**src/rtl/cva5_types.sv**
```systemverilog
// Shared types for the issue stage: the queued-instruction record and
// the helpers that work out a head entry's pre-issue exception.
package cva5_types;

   // Upper bounds on the configurable widths an entry can carry.
   localparam int IQ_MAX_UNITS  = 16;
   localparam int IQ_MAX_RS     = 3;
   localparam int IQ_MAX_PHYS_W = 8;
   localparam int IQ_MAX_ID_W   = 8;

   localparam logic [31:0] ECALL_INSTR      = 32'h0000_0073;
   localparam logic [31:0] EBREAK_INSTR     = 32'h0010_0073;
   localparam logic [4:0]  ECODE_BREAKPOINT = 5'd3;
   localparam logic [4:0]  ECODE_ILLEGAL    = 5'd2;

   typedef struct packed {
      logic [IQ_MAX_ID_W-1:0]                    id;
      logic [31:0]                               pc;
      logic [31:0]                               instruction;
      logic [IQ_MAX_UNITS-1:0]                   unit_needed;
      logic [IQ_MAX_RS-1:0]                      uses_rs;
      logic [IQ_MAX_RS-1:0][IQ_MAX_PHYS_W-1:0]   phys_rs_addr;
      logic                                      uses_rd;
      logic [IQ_MAX_PHYS_W-1:0]                  phys_rd_addr;
      logic                                      exc;
      logic [4:0]                                ecode;
      logic [31:0]                               tval;
   } issue_queue_entry_t;

   // ECALL's privilege-dependent code arrives from decode on the fetch-code lines.
   function automatic logic [4:0] iq_exc_code(input logic fetch_ok, input logic [4:0] fetch_code,
                                              input logic [31:0] instr);
      if (!fetch_ok || instr == ECALL_INSTR)
         return fetch_code;
      else if (instr == EBREAK_INSTR)
         return ECODE_BREAKPOINT;
      else
         return ECODE_ILLEGAL;
   endfunction

   function automatic logic [31:0] iq_exc_tval(input logic fetch_ok, input logic [31:0] pc,
                                               input logic [31:0] instr);
      if (!fetch_ok || instr == EBREAK_INSTR)
         return pc;
      else if (instr == ECALL_INSTR)
         return 32'd0;
      else
         return instr;
   endfunction

endpackage

```
**src/rtl/issue_queue_fifo.sv**
```systemverilog
// Circular entry store for the issue queue: pointers, occupancy count and
// payload memory, exposing the head entry combinationally.
module issue_queue_fifo
   import cva5_types::*;
#(
   parameter int DEPTH = 4,
   parameter int CNT_W = $clog2(DEPTH + 1)
) (
   input  logic               clk,
   input  logic               rst,
   input  logic               i_push,
   input  logic               i_pop,
   input  logic               i_flush,
   input  issue_queue_entry_t i_wr_entry,
   output issue_queue_entry_t o_head,
   output logic [CNT_W-1:0]   o_count,
   output logic               o_full
);

   localparam int PTR_W = $clog2(DEPTH);
   localparam logic [CNT_W-1:0] FULL_CNT = CNT_W'(DEPTH);

   issue_queue_entry_t r_mem [DEPTH];
   logic [PTR_W-1:0]   r_wr_ptr;
   logic [PTR_W-1:0]   r_rd_ptr;
   logic [CNT_W-1:0]   r_count;

   // DEPTH is a power of two, so the pointers wrap naturally.
   always_ff @(posedge clk) begin
      if (rst || i_flush) begin
         r_wr_ptr <= '0;
         r_rd_ptr <= '0;
         r_count  <= '0;
      end else begin
         if (i_push)
            r_wr_ptr <= r_wr_ptr + 1'b1;
         if (i_pop)
            r_rd_ptr <= r_rd_ptr + 1'b1;
         case ({i_push, i_pop})
            2'b10:   r_count <= r_count + 1'b1;
            2'b01:   r_count <= r_count - 1'b1;
            default: r_count <= r_count;
         endcase
      end
   end

   always_ff @(posedge clk) begin
      if (i_push)
         r_mem[r_wr_ptr] <= i_wr_entry;
   end

   assign o_head  = r_mem[r_rd_ptr];
   assign o_count = r_count;
   assign o_full  = (r_count == FULL_CNT);

endmodule

```
**src/rtl/issue_queue.sv**
```systemverilog
// In-order issue queue between decode and the execution units: buffers
// decoded instructions, issues the head when operands and unit are ready.
module issue_queue
   import cva5_types::*;
#(
   parameter int DEPTH       = 4,
   parameter int NUM_UNITS   = 8,
   parameter int NUM_RS      = 2,
   parameter int PHYS_ADDR_W = 6,
   parameter int ID_W        = 3
) (
   input  logic                          clk,
   input  logic                          rst,
   input  logic                          decode_valid,
   output logic                          decode_ready,
   input  logic [ID_W-1:0]               decode_id,
   input  logic [31:0]                   decode_pc,
   input  logic [31:0]                   decode_instruction,
   input  logic [NUM_UNITS-1:0]          decode_unit_needed,
   input  logic [NUM_RS-1:0]             decode_uses_rs,
   input  logic [NUM_RS*PHYS_ADDR_W-1:0] decode_phys_rs_addr,
   input  logic                          decode_uses_rd,
   input  logic [PHYS_ADDR_W-1:0]        decode_phys_rd_addr,
   input  logic                          decode_fetch_ok,
   input  logic [4:0]                    decode_fetch_code,
   output logic [NUM_RS*PHYS_ADDR_W-1:0] head_phys_rs_addr,
   input  logic [NUM_RS-1:0]             rs_inuse,
   input  logic [NUM_UNITS-1:0]          unit_ready,
   output logic [NUM_UNITS-1:0]          new_request,
   output logic [ID_W-1:0]               issue_id,
   output logic [31:0]                   issue_pc,
   output logic [PHYS_ADDR_W-1:0]        issue_phys_rd_addr,
   output logic                          issue_uses_rd,
   output logic                          instruction_issued,
   input  logic                          issue_hold,
   input  logic                          fetch_flush,
   output logic                          exception_valid,
   output logic [4:0]                    exception_code,
   output logic [31:0]                   exception_pc,
   output logic [31:0]                   exception_tval,
   output logic [$clog2(DEPTH+1)-1:0]    occupancy
);

   localparam int CNT_W = $clog2(DEPTH + 1);

   issue_queue_entry_t w_new_entry;
   issue_queue_entry_t w_head;
   logic               w_push;
   logic               w_full;
   logic               w_head_valid;
   logic [NUM_RS-1:0]  w_operand_ready;
   logic               w_issue_ok;
   logic               w_exc_raise;
   logic [CNT_W-1:0]   w_count;
   logic               w_unused;

   logic               r_exc_valid;
   logic [4:0]         r_exc_code;
   logic [31:0]        r_exc_pc;
   logic [31:0]        r_exc_tval;

   // Exception classification happens once, at push, so the head path stays short.
   always_comb begin
      w_new_entry                               = '0;
      w_new_entry.id[ID_W-1:0]                  = decode_id;
      w_new_entry.pc                            = decode_pc;
      w_new_entry.instruction                   = decode_instruction;
      w_new_entry.unit_needed[NUM_UNITS-1:0]    = decode_unit_needed;
      w_new_entry.uses_rs[NUM_RS-1:0]           = decode_uses_rs;
      for (int i = 0; i < NUM_RS; i++)
         w_new_entry.phys_rs_addr[i][PHYS_ADDR_W-1:0] = decode_phys_rs_addr[i*PHYS_ADDR_W +: PHYS_ADDR_W];
      w_new_entry.uses_rd                       = decode_uses_rd;
      w_new_entry.phys_rd_addr[PHYS_ADDR_W-1:0] = decode_phys_rd_addr;
      w_new_entry.exc   = ~|decode_unit_needed | ~decode_fetch_ok;
      w_new_entry.ecode = iq_exc_code(decode_fetch_ok, decode_fetch_code, decode_instruction);
      w_new_entry.tval  = iq_exc_tval(decode_fetch_ok, decode_pc, decode_instruction);
   end

   assign decode_ready = ~w_full | instruction_issued;
   assign w_push       = decode_valid & decode_ready & ~fetch_flush;

   issue_queue_fifo #(
      .DEPTH (DEPTH),
      .CNT_W (CNT_W)
   ) u_fifo (
      .clk        (clk),
      .rst        (rst),
      .i_push     (w_push),
      .i_pop      (instruction_issued),
      .i_flush    (fetch_flush),
      .i_wr_entry (w_new_entry),
      .o_head     (w_head),
      .o_count    (w_count),
      .o_full     (w_full)
   );

   assign occupancy    = w_count;
   assign w_head_valid = (w_count != '0);

   always_comb begin
      head_phys_rs_addr = '0;
      w_operand_ready   = '0;
      for (int i = 0; i < NUM_RS; i++) begin
         head_phys_rs_addr[i*PHYS_ADDR_W +: PHYS_ADDR_W] = w_head.phys_rs_addr[i][PHYS_ADDR_W-1:0];
         w_operand_ready[i] = ~rs_inuse[i] | ~w_head.uses_rs[i];
      end
   end

   assign w_issue_ok = w_head_valid & (&w_operand_ready) & ~issue_hold & ~w_head.exc & ~fetch_flush;
   assign new_request        = {NUM_UNITS{w_issue_ok}} & w_head.unit_needed[NUM_UNITS-1:0] & unit_ready;
   assign instruction_issued = |new_request;

   assign issue_id           = w_head.id[ID_W-1:0];
   assign issue_pc           = w_head.pc;
   assign issue_phys_rd_addr = w_head.phys_rd_addr[PHYS_ADDR_W-1:0];
   assign issue_uses_rd      = w_head.uses_rd;

   // The faulting entry is never popped; it waits at the head for the flush.
   assign w_exc_raise = w_head_valid & w_head.exc & ~issue_hold & ~fetch_flush & ~r_exc_valid;

   always_ff @(posedge clk) begin
      if (rst)
         r_exc_valid <= 1'b0;
      else
         r_exc_valid <= w_exc_raise;
   end

   always_ff @(posedge clk) begin
      if (w_exc_raise) begin
         r_exc_code <= w_head.ecode;
         r_exc_pc   <= w_head.pc;
         r_exc_tval <= w_head.tval;
      end
   end

   assign exception_valid = r_exc_valid;
   assign exception_code  = r_exc_code;
   assign exception_pc    = r_exc_pc;
   assign exception_tval  = r_exc_tval;

   // Fields carried for width-generic storage but not consumed at the head.
   assign w_unused = ^w_head;

endmodule

```
**config.mk**
```make
export PLATFORM = ihp-sg13g2
export DESIGN_NAME = issue_queue
export DESIGN_NICKNAME = d
export VERILOG_FILES = /design/src/rtl/cva5_types.sv /design/src/rtl/issue_queue_fifo.sv /design/src/rtl/issue_queue.sv
export SDC_FILE = /design/constraint.sdc
export NUM_CORES = 1
export LEC_CHECK = 0
export BUFFER_PORTS_ARGS = -buffer_cell sg13g2_buf_2
export CAP_MARGIN = 40
export CORE_MARGIN = 24
export CORE_UTILIZATION = 60
export CTS_BUF_LIST = sg13g2_buf_4
export CTS_CLUSTER_SIZE = 8
export DETAILED_ROUTE_END_ITERATION = 6
export PLACE_DENSITY = 0.87
export SYNTH_ARGS = -nofsm -noshare
export SYNTH_HDL_FRONTEND = slang
export SYNTH_HIERARCHICAL = 1
export SYNTH_SLANG_ARGS = --single-unit
```
**constraint.sdc**
```tcl
create_clock -name clk -period 2.88 [get_ports clk]
set_input_delay 0.144 -clock clk [delete_from_list [all_inputs] [get_ports clk]]
set_output_delay 0.144 -clock clk [all_outputs]
set_load 0.03 [all_outputs]
```
### Yosys cells after proc, flatten, opt, wreduce, memory -nomap -nowiden

Memories as Yosys holds them, arrays and structs flattened. A register that Yosys moved wholly into a read port is not among the register bits.
Index checks and enable logic that the tools add are counted.

| storage, ports and cells | value |
|---|---|
| register bits | 77 |
| memories kept | 1 |
| RAM bits | 536 |
| word-level logic and storage cells | 62 |
| bits of input ports | 117 |

| operators by class | value |
|---|---|
| $add $sub $neg | 4 |
| bitwise logic cells | 26 |
| reduce and logical (&&, ||, !) cells | 10 |
| equal/unequal tests | 5 |
| mux-type cells | 9 |

Memory list:

| memory | words | width | rd ports | clocked after memory_dff | wr ports | line | source |
|---|---|---|---|---|---|---|---|
| u_fifo.r_mem | 4 | 134 | 1 | 1 | 1 | issue_queue_fifo.sv:23 | `issue_queue_entry_t r_mem [DEPTH];` |

Operator list:

| kind | number |
|---|---|
| $mux 32 | 2 |
| $eq 32x21->1 const B | 1 |
| $eq 32x7->1 const B | 1 |
| $and 8x8->8 | 2 |
| $reduce_or 8->1 | 2 |
| $and 1x1->1 | 10 |
| $not 1->1 | 10 |
| $pmux 3 s2 | 1 |
| $mux 5 | 1 |
| $add 2x1->2 const B | 2 |
| $mux 2 | 2 |
| $or 1x1->1 | 4 |
| $add 3x1->3 const B | 1 |
| $eq 3x3->1 const B | 1 |
| $logic_or 1x1->1 | 3 |
| $mux 1 | 3 |
| $reduce_bool 3->1 | 1 |
| $sub 3x1->3 const B | 1 |
| $eq 2x1->1 const B | 1 |
| $eq 2x2->1 const B | 1 |
| $logic_not 1->1 | 2 |
| $reduce_and 2->1 | 1 |
| $reduce_bool 2->1 | 1 |

### Logic depth before layout (Yosys ltp)

Gate-level depths: netlist (run 1).

| logic depth | value |
|---|---|
| depth after elaboration | 15 |
| gate-level depth with buffers | 16 |

### Modules after synthesis

The synthesis (run 1) kept the hierarchy.

By module, submodules not included:

| module | area an instance (µm²) | cells an instance | instances |
|---|---|---|---|
| issue_queue_fifo | 54286.8 | 1622 | 1 |
| issue_queue | 6060.1 | 251 | 1 |

### Least setup slack after synthesis (run 1)

No wires, ideal clock.

| path | value |
|---|---|
| kind | register -> register |
| start point | register with a tool-made name |
| end point | memory u_fifo/r_mem[0][32] (netlist bit) |
| stages on the path, launching flop included | 16 |
| buffers on the path | 7 |
| path slack | 0.770 ns |
| clock period less this slack | 2.110 ns |
| arrival | 1.988 ns |
| required time | 2.758 ns |
| path through | dfrbpq_1 > buf_4 > buf_8 > buf_4 > mux4_1 > a221oi_1 > nand2_1 > nand2b_1 > a21oi_1 > buf_8 > inv_2 > nor3_2 > buf_8 > buf_16 > buf_16 > mux2_1 |

RTL lines:

| element | line |
|---|---|
| to (decl) | issue_queue_fifo.sv:23 |

==> run summary, run 1 <==
Final setup violation count -> 0
die area -> 0.0961 mm^2
clk slew on worst S/H paths -> 0.05 ns
Finished Core Util -> 0.712
Data arrival, critical path -> 2.52 ns
first-pass GRT wire length -> 112 mm
Non-Filler Instances -> 2305
CP Class -> reg2out
P per Cell Area -> 325 mW/mm^2
leak pwr -> 1550 nW
Metal2 wire length -> 41.6 mm
Pins Over Slew Limit -> 0
TAP cells -> 0
commonest non-fill, non-tap cell in the layout -> mux2_1
number of routed nets with antenna violations -> 0
status -> finished with violations
Worst Tran Pin Value -> 0.466 ns
clock latency at the later pin of the worst-skew pair -> 0.47 ns
Post-Syn Area per Cell -> 31.4 um^2
most frequent cells in the layout -> 506 x mux2_1, 487 x dfrbpq_1, 487 x tiehi
worst hold path class -> in2reg
Setup TNS -> 0 ns
Die Height -> 310 um
Period Utilization, post-route -> 0.924
RSZ-0062 raised after global routing -> no
wire per inst -> 32.4 um
post-DR vias/cell -> 5.66
Starting Density -> 0.613
worst-path fanout max -> 8
HPWL after DPL -> 58.3 mm
Clock Tree Buf Depth -> 3
max cap viols -> 0
clk_skew -> 0.0188 ns
Metal4 routed wirelength -> 1.30 mm
H-tree levels -> 4
Startpoint Class -> flop
Final Hold Fails -> 0
FILL cells -> 2642
vias in the first global route -> 14.6k
Synth Warn # -> 4
Final min period -> 2.66 ns
io pins -> 254
Synth-to-Final Area Change -> 16.3%
DRC Markers -> 0
vias -> 13.1k
Top Metal Used -> Metal5
Max IR drop VDD -> 3460 uV
drt first-iter violations -> 599
post-place setup slack -> 0.100 ns
placed cells -> 2070
layout cell share with drive strength beyond 1 -> 0.176
TritonCTS clock tree -> built
First-pass DRT Iterations -> 4
GPL Wtd Cong -> 0.565
initial antenna violation count -> 0
GRT Util Overall -> 0.0994
CP required -> 2.74 ns
GR Overflow Total -> 0
max-fanout violation count -> 1
Max Fclk -> 0.376 GHz
core region area -> 0.0672 mm^2
headroom to the max-slew limit -> 0.814
Worst Setup Slack, final -> 0.220 ns
total CTS buffers -> 100
Horiz. Die Dim -> 310 um
root buffer cell -> buf_4
crit end category -> output port
Site Rows -> 68
IO buf count -> 253
Metal3 Routed Length -> 31.8 mm
clk sinks -> 487
number of inserted diodes -> 0
largest net degree at the start of global routing -> 17
NumNets Final -> 2364
failing checks -> max-fanout violations
mapped cell area -> 0.0412 mm^2
post-synthesis cell count -> 1311
final wirelength -> 74.7 mm
routing by layer:
metal,global-route usage,vias up
Metal1,-,6777
Metal2,0.250,6086
Metal3,0.154,188
Metal4,0.00341,2
Metal5,0,-
power breakdown:
group          switching (W)  total (W)  internal (W)
clock network        0.00162    0.00312       0.00150
registers           0.000311     0.0106        0.0103
logic               0.000930    0.00187      0.000936
sequential cells by signal, indices dropped and copies added (netlist names), named ones only:
register,flops
exception_code,5
u_fifo/o_count,3
exception_valid,1
u_fifo/r_mem,408
u_fifo/r_wr_ptr,2
exception_tval,32
u_fifo/r_rd_ptr,2
exception_pc,32
worst paths after layout:
kind                        start                  end  slack, ns  depth (start not counted)
max                          flop         issue_pc[21]       0.22                          6
min reg2reg    exception_tval[13]   exception_tval[13]       0.32                          1
min          decode_fetch_code[0]  u_fifo/r_mem[3][32]       0.04                          4
max reg2reg                  flop    exception_tval[9]       0.29                          7
repair_timing:
action / 4_1_cts / 5_1_grt
resized for setup: 1 / 2
hold buffers: 70 / 2
setup endpoints to repair: 7 / 156
gates cloned: 0 / 0
endpoints found under the hold margin: 277 / 5
pin swaps: 0 / 1
setup buffers: 0 / 3
layout make-up:
cell class / instances / area (um^2) / area share
Timing Repair Buffer: 461 / 4540 / 0.0949
Tie cell: 487 / 3530 / 0.0738
Sequential cell: 487 / 23900 / 0.498
Clock buffer: 113 / 1640 / 0.0342
Multi-Input combinational cell: 706 / 14000 / 0.293
Clock inverter: 47 / 287 / 0.00599
Inverter: 4 / 23.6 / 0.000492
metrics by stage:
stage / hold WS, ns / power [W] / area, um^2
4_1_cts: 0.0176 / 0.0156 / 47800
2_1_floorplan: 0.197 / 0.0119 / 44700
5_1_grt: 0.00604 / 0.0161 / 47900
3_3_place_gp: 0.272 / 0.0124 / 44800
3_5_place_dp: 0.283 / 0.0125 / 44800
6_report: 0.0418 / 0.0156 / 47900
critical path, cell delays in order (launching register included):
cell and delay [ns]:
dfrbpq_1 0.36, buf_1 0.26, buf_1 0.33, buf_2 0.28
buf_2 0.29, mux4_1 0.37, buf_2 0.15
(Power assumes the default switching activity.)
==> run 2, diff against run 1 <==
clock period = 3 ns   (was 2.88 ns; I/O delays follow)
==> run 2 against run 1 <==
  * The flow still finishes with violations (max-fanout violations)
  * First-iteration DRC count up 15%
  * Sequential power down 4%
  * Sequential share of layout area about the same
  * Clock-buffer cell count unchanged
  * Die area unchanged
  * Worst hold slack better by 0.024 ns
  * Via count up 0.44%
  * Clock skew up 0.0080 ns
  * Cell count about the same
  * Global-route usage up 0.35 points
  * Critical path depth up 1
  * Combinational power down 4%
==> run summary, run 2 (synthesis results as in run 1) <==
status -> finished with violations
failing checks -> max-fanout violations
Net Sw Power -> 0.00281 W (-1.6%)
max FFs per register -> 408 (unchanged)
hold depth -> 3 (-1)
Flop pwr share -> 0.677 (-0.003)
IO buf count -> 253 (unchanged)
RSZ-0062 raised after global routing -> no
max cap viols -> 0 (unchanged)
number of routed nets with antenna violations -> 0 (unchanged)
placed inst area -> 0.0447 mm^2 (about the same)
max-fanout violation count -> 1 (unchanged)
layout cell share with drive strength beyond 1 -> 0.175 (-0.000282)
Gate power share -> 0.120 (about the same)
CP required -> 2.85 ns (+0.11 ns)
GPL Wtd Cong -> 0.568 (+0.41%)
NumNets Final -> 2358 (-0.25%)
R2R Path End -> u_fifo/r_mem[3][135]
headroom to the max-slew limit -> 0.798 (-0.0159)
R2R Setup Slk -> 0.31 ns (+0.02 ns)
CP Class -> reg2out
DRC Markers -> 0 (unchanged)
clock latency at the later pin of the worst-skew pair -> 0.47 ns (about the same)
TAP cells -> 0 (unchanged)
Final Hold Fails -> 0 (unchanged)
hold path endpoint -> u_fifo/r_mem[1][26]
drt first-iter violations -> 691 (+15%)
Final setup violation count -> 0 (unchanged)
total CTS buffers -> 101 (+1.0%)
io pins -> 254 (unchanged)
largest net degree at the start of global routing -> 17 (unchanged)
core region area -> 0.0672 mm^2 (unchanged)
footprint of the multi-input gates -> 0.0140 mm^2 (unchanged)
Setup TNS -> 0 ns (unchanged)
vias in the first global route -> 14.5k (-0.88%)
Data arrival, critical path -> 2.59 ns (+0.07 ns)
placed cells -> 2066 (-0.19%)
HPWL after DPL -> 58.8 mm (+0.97%)
most frequent cells in the layout -> 506 x mux2_1, 487 x dfrbpq_1, 487 x tiehi
leak pwr -> 1550 nW (about the same)
wire per inst -> 33.6 um (+3.6%)
worst-path fanout max -> 8 (unchanged)
GR Overflow Total -> 0 (unchanged)
Site Rows -> 68 (unchanged)
FILL cells -> 2655 (+0.49%)
GRT Util Overall -> 0.103 (+0.00348)
P per Cell Area -> 314 mW/mm^2 (-3.4%)
initial antenna violation count -> 0 (unchanged)
Worst R2R Path Depth -> 11 (+4)
Switching Fraction -> 0.187 (+0.00363)
TritonCTS clock tree -> built
Starting Density -> 0.613 (unchanged)
First-pass DRT Iterations -> 4 (unchanged)
Startpoint Class -> flop
Reg with most FFs -> u_fifo/r_mem
clk sinks -> 487 (unchanged)
FF+latch area -> 0.0239 mm^2 (unchanged)
number of inserted diodes -> 0 (unchanged)
Non-Filler Instances -> 2303 (-0.087%)
Clock Tree Buf Depth -> 3 (unchanged)
crit end category -> output port
Max IR drop VDD -> 4200 uV (+22%)
Pins Over Slew Limit -> 0 (unchanged)
Tot Pwr -> 0.0150 W (-3.5%)
Period Utilization, post-route -> 0.913
H-tree levels -> 4 (unchanged)
worst hold slack -> 0.0662 ns (+0.0244 ns)
Final min period -> 2.74 ns
post-DR vias/cell -> 5.69 (+0.52%)
Worst Tran Pin Value -> 0.506 ns (+0.0400 ns)
clock share of power -> 0.203 (+0.003)
Die Height -> 310 um (unchanged)
root buffer cell -> buf_4
final wirelength -> 77.3 mm (+3.5%)
first-pass GRT wire length -> 115 mm (+3.1%)
Internal Power -> 0.0122 W (-4.0%)
clk slew on worst S/H paths -> 0.05 ns (about the same)
worst hold path class -> in2reg
post-route cell area -> 0.0479 mm^2 (about the same)
Synth-to-Final Area Change -> 16.2% (about the same)
commonest non-fill, non-tap cell in the layout -> mux2_1
Horiz. Die Dim -> 310 um (unchanged)
die area -> 0.0961 mm^2 (unchanged)
clk_skew -> 0.0267 ns (+0.00799 ns)
Max Fclk -> 0.365 GHz
vias -> 13.1k (+0.44%)
Hold Crit Start -> decode_instruction[26]
[run 2: worst max-delay path by stage]
stage	depth (start not counted)	slack (ns)	from	end
final	7	0.26	flop	issue_pc[3]
after global routing	7	0.06	flop	issue_pc[3]
after CTS	7	0.11	flop	issue_pc[3]
after detailed placement	11	0.34	flop	u_fifo/r_mem[3][135]
after global placement	7	0.39	flop	exception_tval[17]
after floorplan	15	0.95	flop	u_fifo/r_mem[0][32]
[run 2: layout make-up]
class,count,area share
tie,487,0.0739
clock buffer,113,0.0343
clock inverter,52,0.00641
inverter,4,0.000493
timing repair buffer,454,0.0936
sequential,487,0.499
multi-input combinational,706,0.293
[run 2: repair_timing]
item / CTS / global route
resized for setup: 1 / 1
setup buffers: 0 / 0
hold buffers: 70 / 2
hold endpoints to repair: 274 / 5
endpoints found under the setup margin: 1 / 1
[run 2: routing by layer]
| metal | up-vias | global-route usage | routed length (um) |
|---|---|---|---|
| Metal5 | - | 0 | 53 |
| Metal4 | 2 | 0.00192 | 1440 |
| Metal3 | 183 | 0.152 | 31600 |
| Metal2 | 6150 | 0.269 | 44200 |
| Metal1 | 6775 | - | - |
[run 2: power groups by stage]
| stage | sequential [W] | clock (W) | combinational [W] |
|---|---|---|---|
| global route | 0.0102 | 0.00334 | 0.00193 |
| detailed placement | 0.0103 | 0 | 0.00172 |
| finish | 0.0102 | 0.00304 | 0.00180 |
| floorplan | 0.0104 | 0 | 0.000997 |
| CTS | 0.0102 | 0.00305 | 0.00180 |
| global placement | 0.0102 | 0 | 0.00169 |
[run 2: worst max-delay path: stages (launching register included)]
cell	delay, ns
dfrbpq_1	0.37
buf_2	0.24
buf_2	0.22
buf_1	0.31
buf_2	0.27
buf_2	0.27
mux4_1	0.31
buf_2	0.14
[run 2: stage by stage]
step	util	setup slack [ns]
2_1_floorplan	-	0.953
3_3_place_gp	0.665	0.391
3_5_place_dp	0.665	0.339
4_1_cts	0.711	0.107
5_1_grt	0.712	0.0600
6_report	0.712	0.261
==> run 3, diff against run 2 <==
CELL_PAD_IN_SITES_DETAIL_PLACEMENT = 0   (was default)
CELL_PAD_IN_SITES_GLOBAL_PLACEMENT = 2   (was default)
CORE_ASPECT_RATIO = 1.1   (was default)
CORE_UTILIZATION = 54   (was 60)
PLACE_DENSITY = 0.95   (was 0.87)
clock period = 3.34 ns   (was 3 ns; I/O delays follow)
==> run 3 against run 2 <==
  * The flow still finishes with violations (max-fanout violations)
  * Clock skew shrank 0.0069 ns
  * Die area grew 9.4%
  * Via count shrank 3.2%
  * Combinational power shrank 12%
  * Flip-flop and latch count is the same
  * Clock power shrank 11%
  * Worst setup slack gained 0.11 ns
  * Sequential share of layout area grew 0.053 points
  * Wire length shrank 3.2%
  * Clock-buffer cell count is the same
  * Largest cell class unchanged
  * Highest routed layer unchanged
==> run summary, run 3 (synthesis results as in run 1) <==
Worst Tran Pin Value -> 0.498 ns (-0.00848 ns)
Flop pwr share -> 0.680 (+0.003)
HPWL after DPL -> 59.0 mm (+0.18%)
hold buffer count at CTS -> 69 (-1.4%)
IO buf count -> 253 (unchanged)
Starting Density -> 0.552 (-0.0602)
Setup TNS -> 0 ns (unchanged)
failing checks -> max-fanout violations
commonest non-fill, non-tap cell in the layout -> mux2_1
GR Overflow Total -> 0 (unchanged)
Final min period -> 2.97 ns
gr busiest metal -> Metal2
drt first-iter violations -> 499 (-28%)
vias -> 12.7k (-3.2%)
max FFs per register -> 408 (unchanged)
R2R Setup Slk -> 0.79 ns (+0.48 ns)
CTS resizes -> 0 (-1)
Clock Tree Buf Depth -> 3 (unchanged)
P per Cell Area -> 281 mW/mm^2 (-11%)
initial antenna violation count -> 0 (unchanged)
H-tree levels -> 4 (unchanged)
Reg with most FFs -> u_fifo/r_mem
die area -> 0.105 mm^2 (+9.4%)
FILL cells -> 3454 (+30%)
footprint of the multi-input gates -> 0.0140 mm^2 (unchanged)
max-fanout violation count -> 1 (unchanged)
number of inserted diodes -> 0 (unchanged)
leak pwr -> 1970 nW (+27%)
Switching Fraction -> 0.183 (-0.00406)
GPL Wtd Cong -> 0.547 (-3.6%)
total CTS buffers -> 101 (unchanged)
Hold Crit Start -> fetch_flush
CP required -> 3.17 ns (+0.32 ns)
final wirelength -> 74.8 mm (-3.2%)
Gate power share -> 0.119 (about the same)
core region area -> 0.0746 mm^2 (+11%)
Synth-to-Final Area Change -> 16.1%
clk sinks -> 487 (unchanged)
grt Metal4 use -> 0 (-0.00192)
RSZ-0062 raised after global routing -> no
clock share of power -> 0.201 (-0.002)
Period Utilization, post-route -> 0.889
Final setup violation count -> 0 (unchanged)
GRT Util Overall -> 0.0927 (-0.0102)
number of routed nets with antenna violations -> 0 (unchanged)
crit end category -> output port
Max IR drop VDD -> 5020 uV (+19%)
hold path endpoint -> u_fifo/r_rd_ptr[0]
TAP cells -> 0 (unchanged)
io pins -> 254 (unchanged)
Net Sw Power -> 0.00246 W (-13%)
Finished Core Util -> 0.641 (-0.0706)
vias in the first global route -> 14.5k (+0.15%)
DRC Markers -> 0 (unchanged)
wire per inst -> 32.7 um (-2.6%)
routing usage on Metal2 -> 0.236 (-0.0335)
FF+latch area -> 0.0239 mm^2 (unchanged)
Worst R2R Path Depth -> 12 (+1)
Pins Over Slew Limit -> 0 (unchanged)
R2R Path End -> u_fifo/r_mem[0][137]
worst hold slack -> 0.0504 ns (-0.0159 ns)
Metal3 global-route usage -> 0.145 (-0.00760)
clk_skew -> 0.0198 ns (-0.00690 ns)
max cap viols -> 0 (unchanged)
TritonCTS clock tree -> built
NumNets Final -> 2352 (-0.25%)
most frequent cells in the layout -> 506 x mux2_1, 487 x dfrbpq_1, 487 x tiehi
clk slew on worst S/H paths -> 0.04 ns (about the same)
First-pass DRT Iterations -> 4 (unchanged)
root buffer cell -> buf_4
Startpoint Class -> flop
Internal Power -> 0.0110 W (-10%)
hold depth -> 3 (unchanged)
Final Hold Fails -> 0 (unchanged)
clock latency at the later pin of the worst-skew pair -> 0.48 ns (about the same)
Die Height -> 338 um (+8.9%)
Data arrival, critical path -> 2.80 ns (+0.21 ns)
Max Fclk -> 0.337 GHz
Horiz. Die Dim -> 311 um (+0.43%)
status -> finished with violations
post-DR vias/cell -> 5.54 (-2.6%)
headroom to the max-slew limit -> 0.801 (+0.00338)
worst-path fanout max -> 8 (unchanged)
CP Class -> reg2out
worst hold path class -> in2reg
Site Rows -> 75 (+10%)
Post-CTS Setup Inserts -> 0 (unchanged)
first-pass GRT wire length -> 112 mm (-3.0%)
largest net degree at the start of global routing -> 17 (unchanged)
layout cell share with drive strength beyond 1 -> 0.178 (+0.00282)
[run 3: cell count changes in the layout (fill, tap and decap cells not counted), sizes merged]
cell	delta
inv	-8
buf	-6
[run 3: worst max-delay path by stage]
stage / endpoint / depth (start not counted)
2_1_floorplan: u_fifo/r_mem[0][32] / 15
3_3_place_gp: issue_pc[2] / 6
3_5_place_dp: u_fifo/r_mem[0][130] / 12
4_1_cts: issue_pc[2] / 6
5_1_grt: issue_pc[2] / 6
6_report: issue_pc[2] / 6
[run 3: worst max-delay path, stage by stage (launching register included)]
cell	delay [ns]
dfrbpq_1	0.29
buf_1	0.34
buf_1	0.34
buf_1	0.39
buf_1	0.46
mux4_1	0.37
buf_2	0.13
[run 3: area by class of cell]
class,instances,area share
Timing Repair Buffer,448,0.0936
Multi-Input combinational cell,706,0.293
Tie cell,487,0.0739
Clock buffer,113,0.0343
Inverter,4,0.000493
Sequential cell,487,0.499
Clock inverter,44,0.00547
[run 3: stage by stage]
stage | instances | total power (W) | cell area [um^2] | setup WS, ns
3_3_place_gp | 2060 | 0.0107 | 44700 | 0.808
2_1_floorplan | 1796 | 0.0102 | 44700 | 1.29
6_report | 2289 | 0.0134 | 47800 | 0.371
5_1_grt | 2289 | 0.0139 | 47800 | 0.147
3_5_place_dp | 2060 | 0.0108 | 44700 | 0.784
4_1_cts | 2286 | 0.0135 | 47800 | 0.297
[run 3: routing by layer]
metal,part of all wire,wire [um]
Metal5,0.000080,6
Metal4,0.010,761
Metal3,0.43,32200
Metal2,0.56,41800
[run 3: power by group through the flow]
| stage | Clock (W) | Combinational (W) | Sequential, W |
|---|---|---|---|
| 2_1_floorplan | 0 | 0.000896 | 0.00933 |
| 4_1_cts | 0.00271 | 0.00161 | 0.00913 |
| 5_1_grt | 0.00296 | 0.00172 | 0.00918 |
| 3_3_place_gp | 0 | 0.00153 | 0.00921 |
| 6_report | 0.00270 | 0.00159 | 0.00913 |
| 3_5_place_dp | 0 | 0.00154 | 0.00924 |
